## src/rtl/apb_pkg.sv

```systemverilog
// rtl/apb_pkg.sv - shared types, constants and helpers for the APB requester
// Purpose: state encoding, word-alignment mask and strobe-width helper used
//          by apb_master.
// Ports:   none (package).
package apb_pkg;

   typedef enum logic [1:0] {
      IDLE   = 2'd0,
      SETUP  = 2'd1,
      ACCESS = 2'd2,
      RESP   = 2'd3
   } apb_state_t;

   // Byte-offset bits that must be zero for a word-aligned access.
   localparam logic [1:0] ALIGN_MASK = 2'b11;

   function automatic int strb_width(input int data_width);
      return data_width / 8;
   endfunction

endpackage

```

## src/rtl/apb_watchdog.sv

```systemverilog
// rtl/apb_watchdog.sv - bounded wait-state counter for the APB ACCESS phase
// Purpose: counts ACCESS cycles with pready low and flags expiry on the cycle
//          in which the count would reach TIMEOUT. TIMEOUT=0 disables it.
// Ports:   pclk, presetn  clock / async active-low reset
//          clear          zero the count (transfer entering SETUP)
//          count_en       ACCESS cycle with pready low
//          expired        abort this cycle (combinational, qualified by count_en)
module apb_watchdog #(
   parameter int TIMEOUT = 16
) (
   input  logic pclk,
   input  logic presetn,
   input  logic clear,
   input  logic count_en,
   output logic expired
);

   generate
      if (TIMEOUT == 0) begin : g_off
         assign expired = 1'b0;
      end else begin : g_on
         localparam int CW = $clog2(TIMEOUT + 1);
         logic [CW-1:0] count;

         always_ff @(posedge pclk or negedge presetn) begin
            if (!presetn) begin
               count <= '0;
            end else if (clear) begin
               count <= '0;
            end else if (count_en) begin
               count <= count + CW'(1);
            end
         end

         // The current waiting cycle is number count+1; when that equals
         // TIMEOUT the transfer is abandoned. A pready in that same cycle
         // deasserts count_en, so the response wins.
         assign expired = count_en && (count == CW'(TIMEOUT - 1));
      end
   endgenerate

endmodule

```

## src/rtl/apb_master.sv

```systemverilog
// rtl/apb_master.sv - single-outstanding CPU to APB requester
// Purpose: converts a held CPU load/store request into an APB SETUP/ACCESS
//          transfer, rejects misaligned addresses without a bus cycle, and
//          aborts a transfer whose responder stalls for TIMEOUT wait states.
// Ports:   pclk, presetn                      clock / async active-low reset
//          cpu_req/we/addr/wdata/strb         CPU request (held until cpu_done)
//          cpu_rdata/cpu_done/cpu_err         CPU response, valid on cpu_done
//          paddr/pdata/pwrite/pstb/psel/penable  APB request signals
//          prdata/pready/perr                 APB responder signals
module apb_master
   import apb_pkg::*;
#(
   parameter int ADDR_WIDTH = 32,
   parameter int DATA_WIDTH = 32,
   parameter int TIMEOUT    = 16
) (
   input  logic                              pclk,
   input  logic                              presetn,
   input  logic                              cpu_req,
   input  logic                              cpu_we,
   input  logic [ADDR_WIDTH-1:0]             cpu_addr,
   input  logic [DATA_WIDTH-1:0]             cpu_wdata,
   input  logic [strb_width(DATA_WIDTH)-1:0] cpu_strb,
   output logic [DATA_WIDTH-1:0]             cpu_rdata,
   output logic                              cpu_done,
   output logic                              cpu_err,
   output logic [ADDR_WIDTH-1:0]             paddr,
   output logic [DATA_WIDTH-1:0]             pdata,
   input  logic [DATA_WIDTH-1:0]             prdata,
   output logic                              psel,
   output logic                              penable,
   output logic                              pwrite,
   output logic [strb_width(DATA_WIDTH)-1:0] pstb,
   input  logic                              pready,
   input  logic                              perr
);

   localparam int SW = strb_width(DATA_WIDTH);

   apb_state_t              state, state_nxt;
   logic [ADDR_WIDTH-1:0]   addr_q;
   logic [DATA_WIDTH-1:0]   wdata_q;
   logic [DATA_WIDTH-1:0]   rdata_q;
   logic [SW-1:0]           strb_q;
   logic                    we_q;
   logic                    err_q;
   logic                    misaligned;
   logic                    start;
   logic                    wd_expired;

   assign misaligned = |(cpu_addr[1:0] & ALIGN_MASK);
   assign start      = (state == IDLE) && cpu_req && !misaligned;

   apb_watchdog #(
      .TIMEOUT (TIMEOUT)
   ) u_watchdog (
      .pclk     (pclk),
      .presetn  (presetn),
      .clear    (start),
      .count_en ((state == ACCESS) && !pready),
      .expired  (wd_expired)
   );

   always_ff @(posedge pclk or negedge presetn) begin
      if (!presetn) begin
         state <= IDLE;
      end else begin
         state <= state_nxt;
      end
   end

   always_comb begin
      state_nxt = state;
      psel      = 1'b0;
      penable   = 1'b0;
      cpu_done  = 1'b0;
      case (state)
         IDLE: begin
            if (cpu_req) begin
               state_nxt = misaligned ? RESP : SETUP;
            end
         end
         SETUP: begin
            psel      = 1'b1;
            state_nxt = ACCESS;
         end
         ACCESS: begin
            psel    = 1'b1;
            penable = 1'b1;
            if (pready || wd_expired) begin
               state_nxt = RESP;
            end
         end
         RESP: begin
            cpu_done  = 1'b1;
            state_nxt = IDLE;
         end
         default: state_nxt = IDLE;
      endcase
   end

   // Request registers feed the bus for all of SETUP/ACCESS; response
   // registers only change on the way into RESP, so they hold between
   // completions.
   always_ff @(posedge pclk or negedge presetn) begin
      if (!presetn) begin
         addr_q  <= '0;
         wdata_q <= '0;
         we_q    <= 1'b0;
         strb_q  <= '0;
         rdata_q <= '0;
         err_q   <= 1'b0;
      end else begin
         if ((state == IDLE) && cpu_req) begin
            if (misaligned) begin
               rdata_q <= '0;
               err_q   <= 1'b1;
            end else begin
               addr_q  <= cpu_addr;
               wdata_q <= cpu_wdata;
               we_q    <= cpu_we;
               strb_q  <= cpu_we ? cpu_strb : '0;
            end
         end
         if (state == ACCESS) begin
            if (pready) begin
               rdata_q <= we_q ? '0 : prdata;
               err_q   <= perr;
            end else if (wd_expired) begin
               rdata_q <= '0;
               err_q   <= 1'b1;
            end
         end
      end
   end

   assign paddr     = addr_q;
   assign pdata     = wdata_q;
   assign pwrite    = we_q;
   assign pstb      = strb_q;
   assign cpu_rdata = rdata_q;
   assign cpu_err   = err_q;

endmodule

```

## config.mk

```make
export PLATFORM = asap7
export DESIGN_NAME = apb_master
export DESIGN_NICKNAME = d
export VERILOG_FILES = /design/src/rtl/apb_pkg.sv /design/src/rtl/apb_watchdog.sv /design/src/rtl/apb_master.sv
export SDC_FILE = /design/constraint.sdc
export NUM_CORES = 1
export LEC_CHECK = 0
export BUFFER_PORTS_ARGS = -buffer_cell BUFx2_ASAP7_75t_R
export CELL_PAD_IN_SITES_DETAIL_PLACEMENT = 1
export CELL_PAD_IN_SITES_GLOBAL_PLACEMENT = 1
export CORE_MARGIN = 1
export CORE_UTILIZATION = 35
export CORNER = WC
export CTS_CLUSTER_DIAMETER = 10
export DETAILED_ROUTE_END_ITERATION = 7
export MAX_ROUTING_LAYER = M5
export PLACE_DENSITY = 0.87
export SYNTH_ARGS = -nofsm -noshare
export SYNTH_HDL_FRONTEND = slang
export SYNTH_SLANG_ARGS = --single-unit
```

## constraint.sdc

```tcl
# times in ps, capacitances in fF
create_clock -name pclk -period 370 [get_ports pclk]
set_clock_uncertainty 15 [all_clocks]
set_input_delay 92.5 -clock pclk [delete_from_list [all_inputs] [get_ports pclk]]
set_output_delay 92.5 -clock pclk [all_outputs]
set_load 2 [all_outputs]
```

Yosys cells after proc, flatten, opt, wreduce, memory -nomap -nowiden. Cells that the tools add are included.

Add/subtract/negate cells: 1. Eq/ne operators: 6. Multiplexer cells: 21. Bitwise operators: 1. Reduce and logical (&&, ||, !) cells: 13.

Operators by type and width (count): two-way mux 32 bit (6); two-way mux 5 bit (2); two-way mux 1 bit (8); one-hot mux 2 bit (4 select lines) (1); two-way mux 2 bit (3); adder 5 x 1 -> 5 bit (second input constant) (1); equality test 5 x 4 -> 1 bit (second input constant) (1); equality test 2 bit (second input constant) (2); logical AND 1 bit (4); two-way mux 4 bit (1); != test 2 bit (second input constant) (2); AND reduction 2 bit (2); OR reduction 2 bit (2); equality test 2 x 1 -> 1 bit (second input constant) (1); zero test 1 bit (2); zero test 2 bit (1); nonzero test 2 bit (1); logical OR 1 bit (1); inverter 1 bit (1).

Register bits: 109. Input port bits: 106. Output and inout port bits: 105. Logic and storage cells: 50.

Logic depth before layout (Yosys ltp). Gate-level depths: netlist of the first run.

Depth in word-level cells: 6. Depth in mapped cells: 7.

By module. From an unflattened synthesis of the first run, not the netlist that was laid out.

Cell total of the unflattened synthesis: 484. Area total of the unflattened synthesis: 71.092 um^2.

By module, submodules not included: apb_master (times used 1, cells each 461, area an instance 67.564 um^2, seq. area each 39.424 um^2); apb_watchdog (times used 1, cells each 23, area an instance 3.528 um^2, seq. area each 1.895 um^2).

Least setup slack after synthesis of the first run. Ideal clock, no wire load.

Path kind: reg2reg. From: register state[1]. To: register rdata_q[0], in the netlist cpu_rdata[0]. Library setup time: 33.0 ps. Arrival time: 359.7 ps. Path slack: -37.7 ps. Stages on the path, launching flop included: 8. Clock period less this slack: 407.7 ps. Path through: DFFASRHQNx1 -> BUFx6f -> OA211x2 -> AO21x1 -> NAND2x2 -> BUFx2 -> AO32x1 -> BUFx3.

Word-level cells in the longest chain between the ends: 6. Elaborated cells on any way between the ends: 9.

RTL lines: start, declared (RTL line apb_master.sv:40) `apb_state_t state, state_nxt;`; start signal, assigned (RTL line apb_master.sv:68) `state <= state_nxt;`; zero test 2 bit or equality test 2 bit (tied branches) (RTL line apb_master.sv:114, apb_master.sv:60, apb_master.sv:125); logical AND 1 bit (on tied branches) (RTL line apb_master.sv:114, apb_master.sv:60); two-way mux 32 bit or logical AND 1 bit (tied branches) (RTL line apb_master.sv:114, apb_watchdog.sv:38); two-way mux 32 bit (RTL line apb_master.sv:129) `end else if (wd_expired) begin`; two-way mux 32 bit (RTL line apb_master.sv:126) `if (pready) begin`; two-way mux 32 bit (*) (RTL line apb_master.sv:125) `if (state == ACCESS) begin`; end signal, assigned (RTL line apb_master.sv:127) `rdata_q <= we_q ? '0 : prdata;`; end, declared (RTL line apb_master.sv:43) `logic [DATA_WIDTH-1:0] rdata_q;`.

Every way passes the cells marked *; elsewhere a longest branch is shown, timed or not. A chain may end at the register's enable or synchronous reset.

Worst setup path in the final report of the first run.
From: register state[0]. To: output port psel.

Word-level cells in the longest chain between the ends: 3. Elaborated cells on any way between the ends: 4.

RTL lines: equality test 2 bit or equality test 2 x 1 -> 1 bit (tied branches) (RTL line apb_master.sv:77) `case (state)`; OR reduction 2 bit (no line) (*); two-way mux 1 bit (*) (RTL line apb_master.sv:77); end, declared (RTL line apb_master.sv:30) `output logic psel,`.

Marks and branches as above.

==> results of run 1 <==
## final cells by class
type / instances / area, µm²
Tie cell: 109 / 4.77
Tap cell: 104 / 3.03
Fill cell: 1405 / 85.9
Sequential cell: 109 / 41.3
Clock buffer: 9 / 0.919
Timing Repair Buffer: 375 / 33.8
Multi-Input combinational cell: 205 / 23.1
Clock inverter: 7 / 0.933
Inverter: 109 / 4.83
## cell usage after synthesis (all sizes together)
cell / instances / share of area (%)
OR2: 3 / 0.50
OA211: 1 / 0.17
OR5: 2 / 0.37
DFFASRHQN: 109 / 58
AND2: 65 / 8.0
NOR3: 1 / 0.23
NAND2: 7 / 0.95
AO21: 68 / 8.4
OR4: 2 / 0.33
INV: 109 / 6.8
OR3: 4 / 0.50
AOI21: 1 / 0.17
BUF: 58 / 7.2
TIEHI: 1 / 0.062
XOR2: 1 / 0.23
OA21: 5 / 0.72
XNOR2: 1 / 0.23
AO32: 32 / 5.3
AND3: 10 / 1.2
NOR2: 1 / 0.12
## layer usage
metal	vias to the layer above	routed length [µm]
M1	2241	-
M5	0	151
M2	3399	781
M3	434	1240
M7	-	0
M6	0	0
M4	152	196
## cell families (layout without fill, tap and decap cells)
kind of cell,count (synthesis),after routing
buf+inv,167,500
flops,109,109
compound gates,107,107
simple gates,95,96
xor+xnor,2,2
other cells,1,109
## where the power goes
| part | total, mW | switching (mW) | internal, mW |
|---|---|---|---|
| clock network | 0.145 | 0.100 | 0.0450 |
| logic | 0.728 | 0.332 | 0.395 |
| registers | 0.453 | 0.0393 | 0.414 |
## path summary, 6_finish.rpt
kind	start	to	slack, ps	depth (start not counted)
worst max register to register	state[1]$_DFFE_PN0P_	pdata[11]$_DFFE_PN0P_	-48	8
max in group asynchronous	presetn	pdata[7]$_DFFE_PN0P_	192	3
worst min-delay path	cpu_strb[0]	pstb[0]$_DFFE_PN0P_	17	3
worst min register to register	paddr[20]$_DFFE_PN0P_	paddr[20]$_DFFE_PN0P_	86	2
worst max-delay path	state[0]$_DFFE_PN0P_	psel	-88	4
min in group asynchronous	presetn	pdata[27]$_DFFE_PN0P_	17	2
## metrics by stage
step / util [%] / setup WS (ps) / cell area, µm² / cells / hold slack, ps
after floorplan: - / -32.0 / 75.7 / 589 / 49.3
after global placement: 46.1 / -17.7 / 91.5 / 874 / 85.1
after detailed placement: 46.1 / -17.8 / 91.5 / 874 / 86.6
after CTS: 53.2 / -86.0 / 106 / 974 / 15.0
after global routing: 56.8 / -98.6 / 113 / 1027 / 12.8
final: 56.8 / -88.5 / 113 / 1027 / 16.8
## registers in the layout, indices dropped and copies added, names as in the netlist
| name | flops |
|---|---|
| u_watchdog.g_on.count | 5 |
| pwrite | 1 |
| state | 2 |
| pstb | 4 |
| paddr | 32 |
| cpu_err | 1 |
| cpu_rdata | 32 |
| pdata | 32 |
## critical path: stages, from the launching register on
cell and delay (ps):
DFFASRHQNx1 108, BUFx3 42, BUFx6f 27, XOR2x2 49, BUFx6f 25
## what timing repair did
| item | in CTS | in global routing |
|---|---|---|
| resized for setup | 137 | 139 |
| gates cloned | 25 | 1 |
| hold buffers | 33 | 0 |
| endpoints found under the setup margin | 116 | 212 |
| setup buffers | 28 | 64 |
| pin swaps | 38 | 23 |
| hold endpoints to repair | 46 | 0 |
==> results.txt, run 1 <==
Max Clk Rate: 2.18 GHz
Drt drc: 0
Simple-gate portion of the synthesized area: 12.3%
Synth Instances: 481
Hpwl dp: 1300 µm
Type of origin of the critical path: flip-flop
Max IR drop VDD: 3.62 mV
Buffers added on ports: 210
Yosys reg bits: 109
Tcrit/Tclk final: 124%
Fin. max-slew vios: 0
Relative slew slack: 50.8%
CTS H-tree lvls: 3
Worst-Margin Slew: 157 ps
Starting density of the core: 35.6%
RSZ-0062 raised after global routing: true
Lkg Pwr: 1490 nW
Crit end category: output pin
Setup_tns: -3851 ps
NumNets Final: 1024
Total Routing Usage GR: 12.8%
Setup Crit Path Kind: reg2out
Outcome: finished, violations left
Routability cong.: 0.575
Row cnt: 52
CTS clk-pin slew, worst paths: 51 ps
Post-synthesis compound-gate area fraction: 14.8%
M3 Usage GRT: 21.0%
Post-DRT Antenna Nets: 0
GRT M2 Usage: 19.6%
Pin count of the biggest net entering global routing: 41
First-pass GRT wire length: 3240 µm
Layout cell share with drive strength beyond 1: 52.1%
Global route overflow: 0
Post-route setup slack: -88.5 ps
Die W: 16.2 µm
CORE AREA: 199 µm²
Count of cell types in the netlist: 25
Cell Pwr Density: 11800 nW/µm²
Final WL: 2370 µm
Cell Area, Synth: 70.7 µm²
Clock Latency Late Sink: 99 ps
First-pass DRT Iterations: 4
Max cap viols: 0
Final Setup Violations: 116
Vias per cell: 6.06
Largest family of logic cells by synthesized area: compound AO/OA/AOI/OAI gates
Syn_area_per_cell: 0.147 µm²
Adder-Cell Fraction of Synth Area: 0%
Clock root buffer: BUFx4
CTS tree: done
Vias in the first global route: 5959
# diodes: 0
Clock sinks: 109
XOR/XNOR share of the synthesized area: 0.454%
Worst path arrival time: 351 ps
Failing checks: negative setup slack
TritonCTS Buffers: 9
Initial drt markers: 117
Worst Path Required: 263 ps
Fin crit period: 458 ps
Register area share after synthesis: 58.5%
Syn-to-layout area delta: 59.5%
Most frequent cells in the layout: BUFx2, BUFx3, DFFASRHQNx1, TIEHIx1, INVx1
Hold crit path type: in2reg
Global-route M4 utilization: 3.09%
Top Usage Layer GRT: M3
Max FO, Critical Path: 2
Die area: 263 µm²
DR vias: 6226
Final hold vios: 0
Drt wl/cell: 2.31 µm
Pwr Total: 1.33 mW
Synth warnings: 1
Die Ht: 16.2 µm
Maximum root-to-sink buffer count: 2
# IOs: 211
Most common cell after layout, fill and taps aside: BUFx2
No activity file was read; power rests on OpenSTA's default activity.
==> inputs of run 2 (changes only) <==
clock period = 380 ps   (was 370 ps; I/O delays follow)
==> run 2 against run 1 <==
  * Register-to-register slack worse by 2 ps
  * Utilization shrank 7.2 points
  * Die area unchanged
  * Final area fell by 13%
  * Largest power group unchanged
  * Clock power is 6% higher
  * Sequential power fell by 3%
  * Non-clock buffer count shrank 88
  * Critical endpoint is now penable
  * The run still ends with negative setup slack unresolved
  * Largest cell class unchanged
==> results.txt, run 2 (synthesis results as in run 1) <==
Buffers added on ports: 210 (unchanged)
Outcome: finished, violations left (unchanged)
Max FO, Critical Path: 4 (was 2)
Total Routing Usage GR: 10.6% (was 12.8%)
Sw frac: 34.9% (was 35.5%)
Drt wl/cell: 1.99 µm (was 2.31 µm)
Row cnt: 52 (unchanged)
Sequential power share: 38.7% (was 34.2%)
Placed cells: 869 (was 874)
Clock sinks: 109 (unchanged)
Post-route cell area: 98.4 µm² (was 113 µm²)
Crit path buffers/inverters: 4 (was 3)
Crit path top cell by count: BUFx6f (unchanged)
Lkg Pwr: 1040 nW (was 1490 nW)
CP peak stage delay: 110 ps (was 108 ps)
Max IR drop VDD: 3.01 mV (was 3.62 mV)
Starting density of the core: 35.6% (unchanged)
TritonCTS Buffers: 9 (unchanged)
First-pass DRT Iterations: 3 (was 4)
NumNets Final: 935 (was 1024)
Fin crit period: 451 ps
Max cap viols: 0 (unchanged)
# diodes: 0 (unchanged)
Clock Latency Late Sink: 96 ps (was 99 ps)
Post-DRT Antenna Nets: 0 (unchanged)
Maximum root-to-sink buffer count: 2 (unchanged)
Setup_tns: -2756 ps (was -3851 ps)
WHS: 7.66 ps (was 16.8 ps)
Worst Path Required: 270 ps (was 263 ps)
Vias in the first global route: 5452 (was 5959)
Clk pwr share: 13.5% (was 10.9%)
Final Setup Violations: 105 (was 116)
Pin count of the biggest net entering global routing: 39 (was 41)
P_int: 739 µW (was 854 µW)
Crit end category: output pin (unchanged)
Final non-filler cell total: 938 (was 1027)
Comb power frac: 47.9% (was 54.9%)
Drt drc: 0 (unchanged)
Relative slew slack: 54.7% (was 50.8%)
Max Clk Rate: 2.22 GHz
# IOs: 211 (unchanged)
Die W: 16.2 µm (unchanged)
Reg2reg path depth: 8 (unchanged)
Worst-Margin Slew: 145 ps (was 157 ps)
Final WL: 1870 µm (was 2370 µm)
Die area: 263 µm² (unchanged)
Hpwl dp: 1310 µm (was 1300 µm)
RSZ-0062 raised after global routing: true (unchanged)
Failing checks: negative setup slack (unchanged)
Initial drt markers: 76 (was 117)
CTS clk-pin slew, worst paths: 46 ps (was 51 ps)
Layout cell share with drive strength beyond 1: 46.4% (was 52.1%)
First-pass GRT wire length: 2740 µm (was 3240 µm)
Cell Pwr Density: 11500 nW/µm² (was 11800 nW/µm²)
Syn-to-layout area delta: 39.3% (was 59.5%)
Clock root buffer: BUFx4 (unchanged)
Hold crit path type: in2reg (unchanged)
P_sw: 396 µW (was 471 µW)
Worst path cell trace: INVx1 -> NAND2x1 -> INVx2 -> BUFx6f -> BUFx6f (was BUFx3 -> BUFx6f -> XOR2x2 -> BUFx6f)
Crit-path slowest cell: DFFASRHQNx1 (unchanged)
Global route overflow: 0 (unchanged)
Fillers: 1397 (was 1405)
Critical path's top delay family: flip-flops (unchanged)
Tcrit/Tclk final: 119%
Type of origin of the critical path: flip-flop (unchanged)
Most common cell after layout, fill and taps aside: BUFx2 (unchanged)
CP Depth: 5 (was 4)
Most frequent cells in the layout: BUFx2, DFFASRHQNx1, TIEHIx1 (was BUFx2, BUFx3, DFFASRHQNx1, TIEHIx1, INVx1)
DR vias: 5527 (was 6226)
Fin. max-slew vios: 0 (unchanged)
Worst path arrival time: 341 ps (was 351 ps)
CTS tree: done (unchanged)
Post-route setup slack: -71.0 ps (was -88.5 ps)
Hold path depth: 2 (was 3)
Area after DPL: 91.1 µm² (was 91.5 µm²)
Die Ht: 16.2 µm (unchanged)
Final hold vios: 0 (unchanged)
Vias per cell: 5.89 (was 6.06)
CORE AREA: 199 µm² (unchanged)
Routability cong.: 0.567 (was 0.575)
Setup Crit Path Kind: reg2out (unchanged)
CTS H-tree lvls: 3 (unchanged)
## run 2: cell count changes in the layout (fill, tap and decap cells not counted), sizes merged
cell / change
BUF: -84
CKINVDC: -1
INV: -3
OR3: -1
## run 2: power by group through the flow
stage          logic (mW)  clock network, mW  registers, mW
5_1_grt             0.572              0.163          0.445
3_5_place_dp        0.491                  0          0.449
3_3_place_gp        0.485                  0          0.446
4_1_cts             0.524              0.156          0.440
6_report            0.544              0.153          0.439
2_1_floorplan       0.368                  0          0.443
## run 2: metal layers
metal | share of wire (%) | track usage, % | routed length [µm]
M6 | 0 | - | 0
M2 | 34 | 16.4 | 640
M5 | 7.9 | 4.62 | 148
M7 | 0 | - | 0
M3 | 48 | 16.1 | 905
M4 | 9.2 | 2.87 | 171
## run 2: worst paths after layout
check | from | end | slack (ps)
max | state[1]$_DFFE_PN0P_ | penable | -71
min | prdata[27] | cpu_rdata[27]$_DFF_PN0_ | 8
max reg2reg | state[1]$_DFFE_PN0P_ | cpu_rdata[2]$_DFF_PN0_ | -50
min reg2reg | pdata[26]$_DFFE_PN0P_ | pdata[26]$_DFFE_PN0P_ | 86
max in group asynchronous | presetn | pstb[3]$_DFFE_PN0P_ | 186
min in group asynchronous | presetn | pdata[24]$_DFFE_PN0P_ | 17
## run 2: cell type report
| cell class | count | area (µm²) | share of cell area, % |
|---|---|---|---|
| clock buffers | 13 | 1.60 | 1.63 |
| clock inverters | 3 | 0.292 | 0.296 |
| inverters | 109 | 4.78 | 4.86 |
| multi-input cells | 204 | 19.6 | 19.9 |
| flip-flops and latches | 109 | 41.3 | 42.0 |
| well taps | 104 | 3.03 | 3.08 |
| tie cells | 109 | 4.77 | 4.84 |
| repair buffers | 287 | 23.0 | 23.4 |
## run 2: what timing repair did
| item | 4_1_cts | 5_1_grt |
|---|---|---|
| pin swaps | 5 | 2 |
| resized for setup | 21 | 20 |
| gates cloned | 3 | 5 |
| hold endpoints to repair | 24 | 15 |
| setup endpoints to repair | 34 | 110 |
| setup buffers | 5 | 9 |
| hold buffers | 16 | 15 |
## run 2: stage by stage
| step | utilization, % | setup slack, ps | total power, mW |
|---|---|---|---|
| finish | 49.5 | -71.0 | 1.14 |
| global route | 49.5 | -89.5 | 1.18 |
| CTS | 48.0 | -71.7 | 1.12 |
| detailed placement | 45.9 | -3.03 | 0.940 |
| global placement | 45.9 | -1.79 | 0.932 |
| floorplan | - | -22.0 | 0.811 |
==> inputs of run 3 (changes only) <==
--- a/config.mk
+++ b/config.mk
@@ -7,3 +7,2 @@
 export LEC_CHECK = 0
-export BUFFER_PORTS_ARGS = -buffer_cell BUFx2_ASAP7_75t_R
 export CELL_PAD_IN_SITES_DETAIL_PLACEMENT = 1
@@ -11,3 +10,3 @@
 export CORE_MARGIN = 1
-export CORE_UTILIZATION = 35
+export CORE_UTILIZATION = 44
 export CORNER = WC
@@ -15,2 +14,3 @@
 export DETAILED_ROUTE_END_ITERATION = 7
+export DONT_BUFFER_PORTS = 1
 export MAX_ROUTING_LAYER = M5
==> constraint.sdc (replaced) <==
# times in ps, capacitances in fF
create_clock -name pclk -period 380 [get_ports pclk]
set_clock_uncertainty 15 [all_clocks]
set_input_delay 19 -clock pclk [delete_from_list [all_inputs] [get_ports pclk]]
set_output_delay 19 -clock pclk [all_outputs]
set_load 2 [all_outputs]
==> run 3 against run 2 <==
  * The run ends with negative hold slack, negative setup slack unresolved
  * Clock power about the same
  * First-iteration DRC count rose to 2.8 times the previous value
  * Count of clock-buffer cells in the layout up 2
  * Die area down 18%
  * Power down 8.8%
  * Combinational power down 20%
  * Critical path type is now reg2reg
  * Non-clock buffer count up 26
  * Hold slack worse by 83 ps
==> results.txt, run 3 (synthesis results as in run 1) <==
Cell Pwr Density: 10500 nW/µm² (was 11500 nW/µm²)
Post-route cell area: 98.5 µm² (was 98.4 µm²)
Top Usage Layer GRT: M3 (was M2)
Vias in the first global route: 5107 (was 5452)
Starting density of the core: 45.0% (was 35.6%)
Clock sinks: 109 (unchanged)
Die Ht: 14.7 µm (was 16.2 µm)
GRT M2 Usage: 20.5% (was 16.4%)
CP Depth: 5 (unchanged)
Worst path cell trace: NAND2x1 -> NOR3x1 -> BUFx10 -> AND2x2 -> AO21x1 (was INVx1 -> NAND2x1 -> INVx2 -> BUFx6f -> BUFx6f)
NumNets Final: 961 (was 935)
First-pass GRT wire length: 2810 µm (was 2740 µm)
Area after DPL: 74.5 µm² (was 91.1 µm²)
Fin crit period: 394 ps (was 451 ps)
Syn-to-layout area delta: 39.4% (was 39.3%)
Max Clk Rate: 2.54 GHz (was 2.22 GHz)
Crit path buffers/inverters: 1 (was 4)
Drt drc: 0 (unchanged)
Fin. max-slew vios: 0 (unchanged)
Pin count of the biggest net entering global routing: 110 (was 39)
Reg2reg path depth: 5 (was 8)
Hold path depth: 2 (unchanged)
Layout cell share with drive strength beyond 1: 47.7% (was 46.4%)
Maximum root-to-sink buffer count: 2 (unchanged)
Most frequent cells in the layout: BUFx2, DFFASRHQNx1, TIEHIx1 (unchanged)
Setup Crit Path Kind: reg2reg (was reg2out)
Routability cong.: 0.615 (was 0.567)
Crit-path slowest cell: DFFASRHQNx1 (unchanged)
First-pass DRT Iterations: 4 (was 3)
Die area: 215 µm² (was 263 µm²)
Type of origin of the critical path: flip-flop (unchanged)
Max cap viols: 0 (unchanged)
DR vias: 6242 (was 5527)
Worst Path Required: 458 ps (was 270 ps)
Hold crit path type: in2reg (unchanged)
Initial drt markers: 210 (was 76)
Final WL: 2430 µm (was 1870 µm)
Drt wl/cell: 2.55 µm (was 1.99 µm)
Post-DRT Antenna Nets: 0 (unchanged)
# IOs: 211 (unchanged)
RSZ-0062 raised after global routing: true (unchanged)
Crit end category: flip-flop (was output pin)
CORE AREA: 157 µm² (was 199 µm²)
Buffers added on ports: 0 (was 210)
Setup_tns: -234 ps (was -2756 ps)
Max FO, Critical Path: 26 (was 4)
Most common cell after layout, fill and taps aside: BUFx2 (unchanged)
Clock Latency Late Sink: 99 ps (was 96 ps)
Total Routing Usage GR: 13.7% (was 10.6%)
Clock root buffer: BUFx4 (unchanged)
CTS H-tree lvls: 3 (unchanged)
Global route overflow: 0 (unchanged)
Relative slew slack: 21.2% (was 54.7%)
Worst path arrival time: 472 ps (was 341 ps)
Failing checks: negative hold slack, negative setup slack (was negative setup slack)
Die W: 14.7 µm (was 16.2 µm)
Tcrit/Tclk final: 104% (was 119%)
Outcome: finished, violations left (unchanged)
Max IR drop VDD: 2.72 mV (was 3.01 mV)
Global-route M4 utilization: 5.58% (was 2.87%)
Fillers: 1246 (was 1397)
CP peak stage delay: 121 ps (was 110 ps)
WHS: -75.0 ps (was 7.66 ps)
TritonCTS Buffers: 9 (unchanged)
Final Setup Violations: 51 (was 105)
Post-route setup slack: -14.3 ps (was -71.0 ps)
Critical path's top delay family: simple AND/OR/NAND/NOR gates (was flip-flops)
Final hold vios: 50 (was 0)
Hpwl dp: 1210 µm (was 1310 µm)
Row cnt: 46 (was 52)
Worst-Margin Slew: 252 ps (was 145 ps)
CTS tree: done (unchanged)
Vias per cell: 6.56 (was 5.89)
Lkg Pwr: 971 nW (was 1040 nW)
CTS clk-pin slew, worst paths: 43 ps (was 46 ps)
# diodes: 0 (unchanged)
M3 Usage GRT: 21.1% (was 16.1%)
-- run 3: changes by cell type in the layout (fill, tap and decap cells not counted), moves of 2 or more --
cell	delta
BUFx2	+50
BUFx6f	-13
BUFx3	-9
BUFx8	+5
BUFx10	-3
INVx5	-2
-- run 3: where the power goes --
part           switching, mW  internal, mW
combinational          0.260         0.176
clock                 0.0831        0.0668
sequential            0.0464         0.403
total                  0.389         0.646
-- run 3: cell type report --
| type | instances | area, µm² | area share [%] |
|---|---|---|---|
| tie | 109 | 4.77 | 4.84 |
| tap | 92 | 2.68 | 2.72 |
| sequential | 109 | 41.3 | 41.9 |
| clock buffer | 15 | 1.79 | 1.82 |
| timing repair buffer | 313 | 23.7 | 24.0 |
| multi-input combinational | 204 | 19.5 | 19.8 |
| inverter | 109 | 4.78 | 4.85 |
-- run 3: worst paths after layout --
path / start / endpoint / slack [ps]
max: state[0]$_DFFE_PN0P_ / pdata[3]$_DFFE_PN0P_ / -14
min: pready / cpu_err$_DFF_PN0_ / -75
max reg2reg: state[0]$_DFFE_PN0P_ / pdata[3]$_DFFE_PN0P_ / -14
min reg2reg: u_watchdog.g_on.count[3]$_DFFE_PN0P_ / u_watchdog.g_on.count[3]$_DFFE_PN0P_ / 93
max in group asynchronous: presetn / paddr[21]$_DFFE_PN0P_ / 261
min in group asynchronous: presetn / cpu_rdata[6]$_DFF_PN0_ / -0.7
-- run 3: repair_timing --
action | 4_1_cts | 5_1_grt
hold buffers | 133 | 160
gates cloned | 0 | 1
endpoints found under the setup margin | 27 | 104
pin swaps | 1 | 1
hold endpoints to repair | 216 | 110
setup buffers | 1 | 2
-- run 3: metrics by stage --
stage	hold WS [ps]	instances	total power, mW	setup WS [ps]	util [%]
final	-75.0	951	1.04	-14.3	62.8
after CTS	-79.0	788	0.985	-5.96	55.0
after floorplan	-24.2	589	0.811	-22.0	-
after global routing	-82.2	951	1.07	-24.3	62.8
after global placement	-21.1	639	0.795	11.3	47.5
after detailed placement	-21.3	639	0.808	0.907	47.5
-- run 3: routing by layer --
metal | up-vias | routed length, µm
M7 | - | 0
M3 | 653 | 1220
M5 | 0 | 129
M4 | 117 | 373
M6 | 0 | 0
M1 | 2113 | -
M2 | 3359 | 708
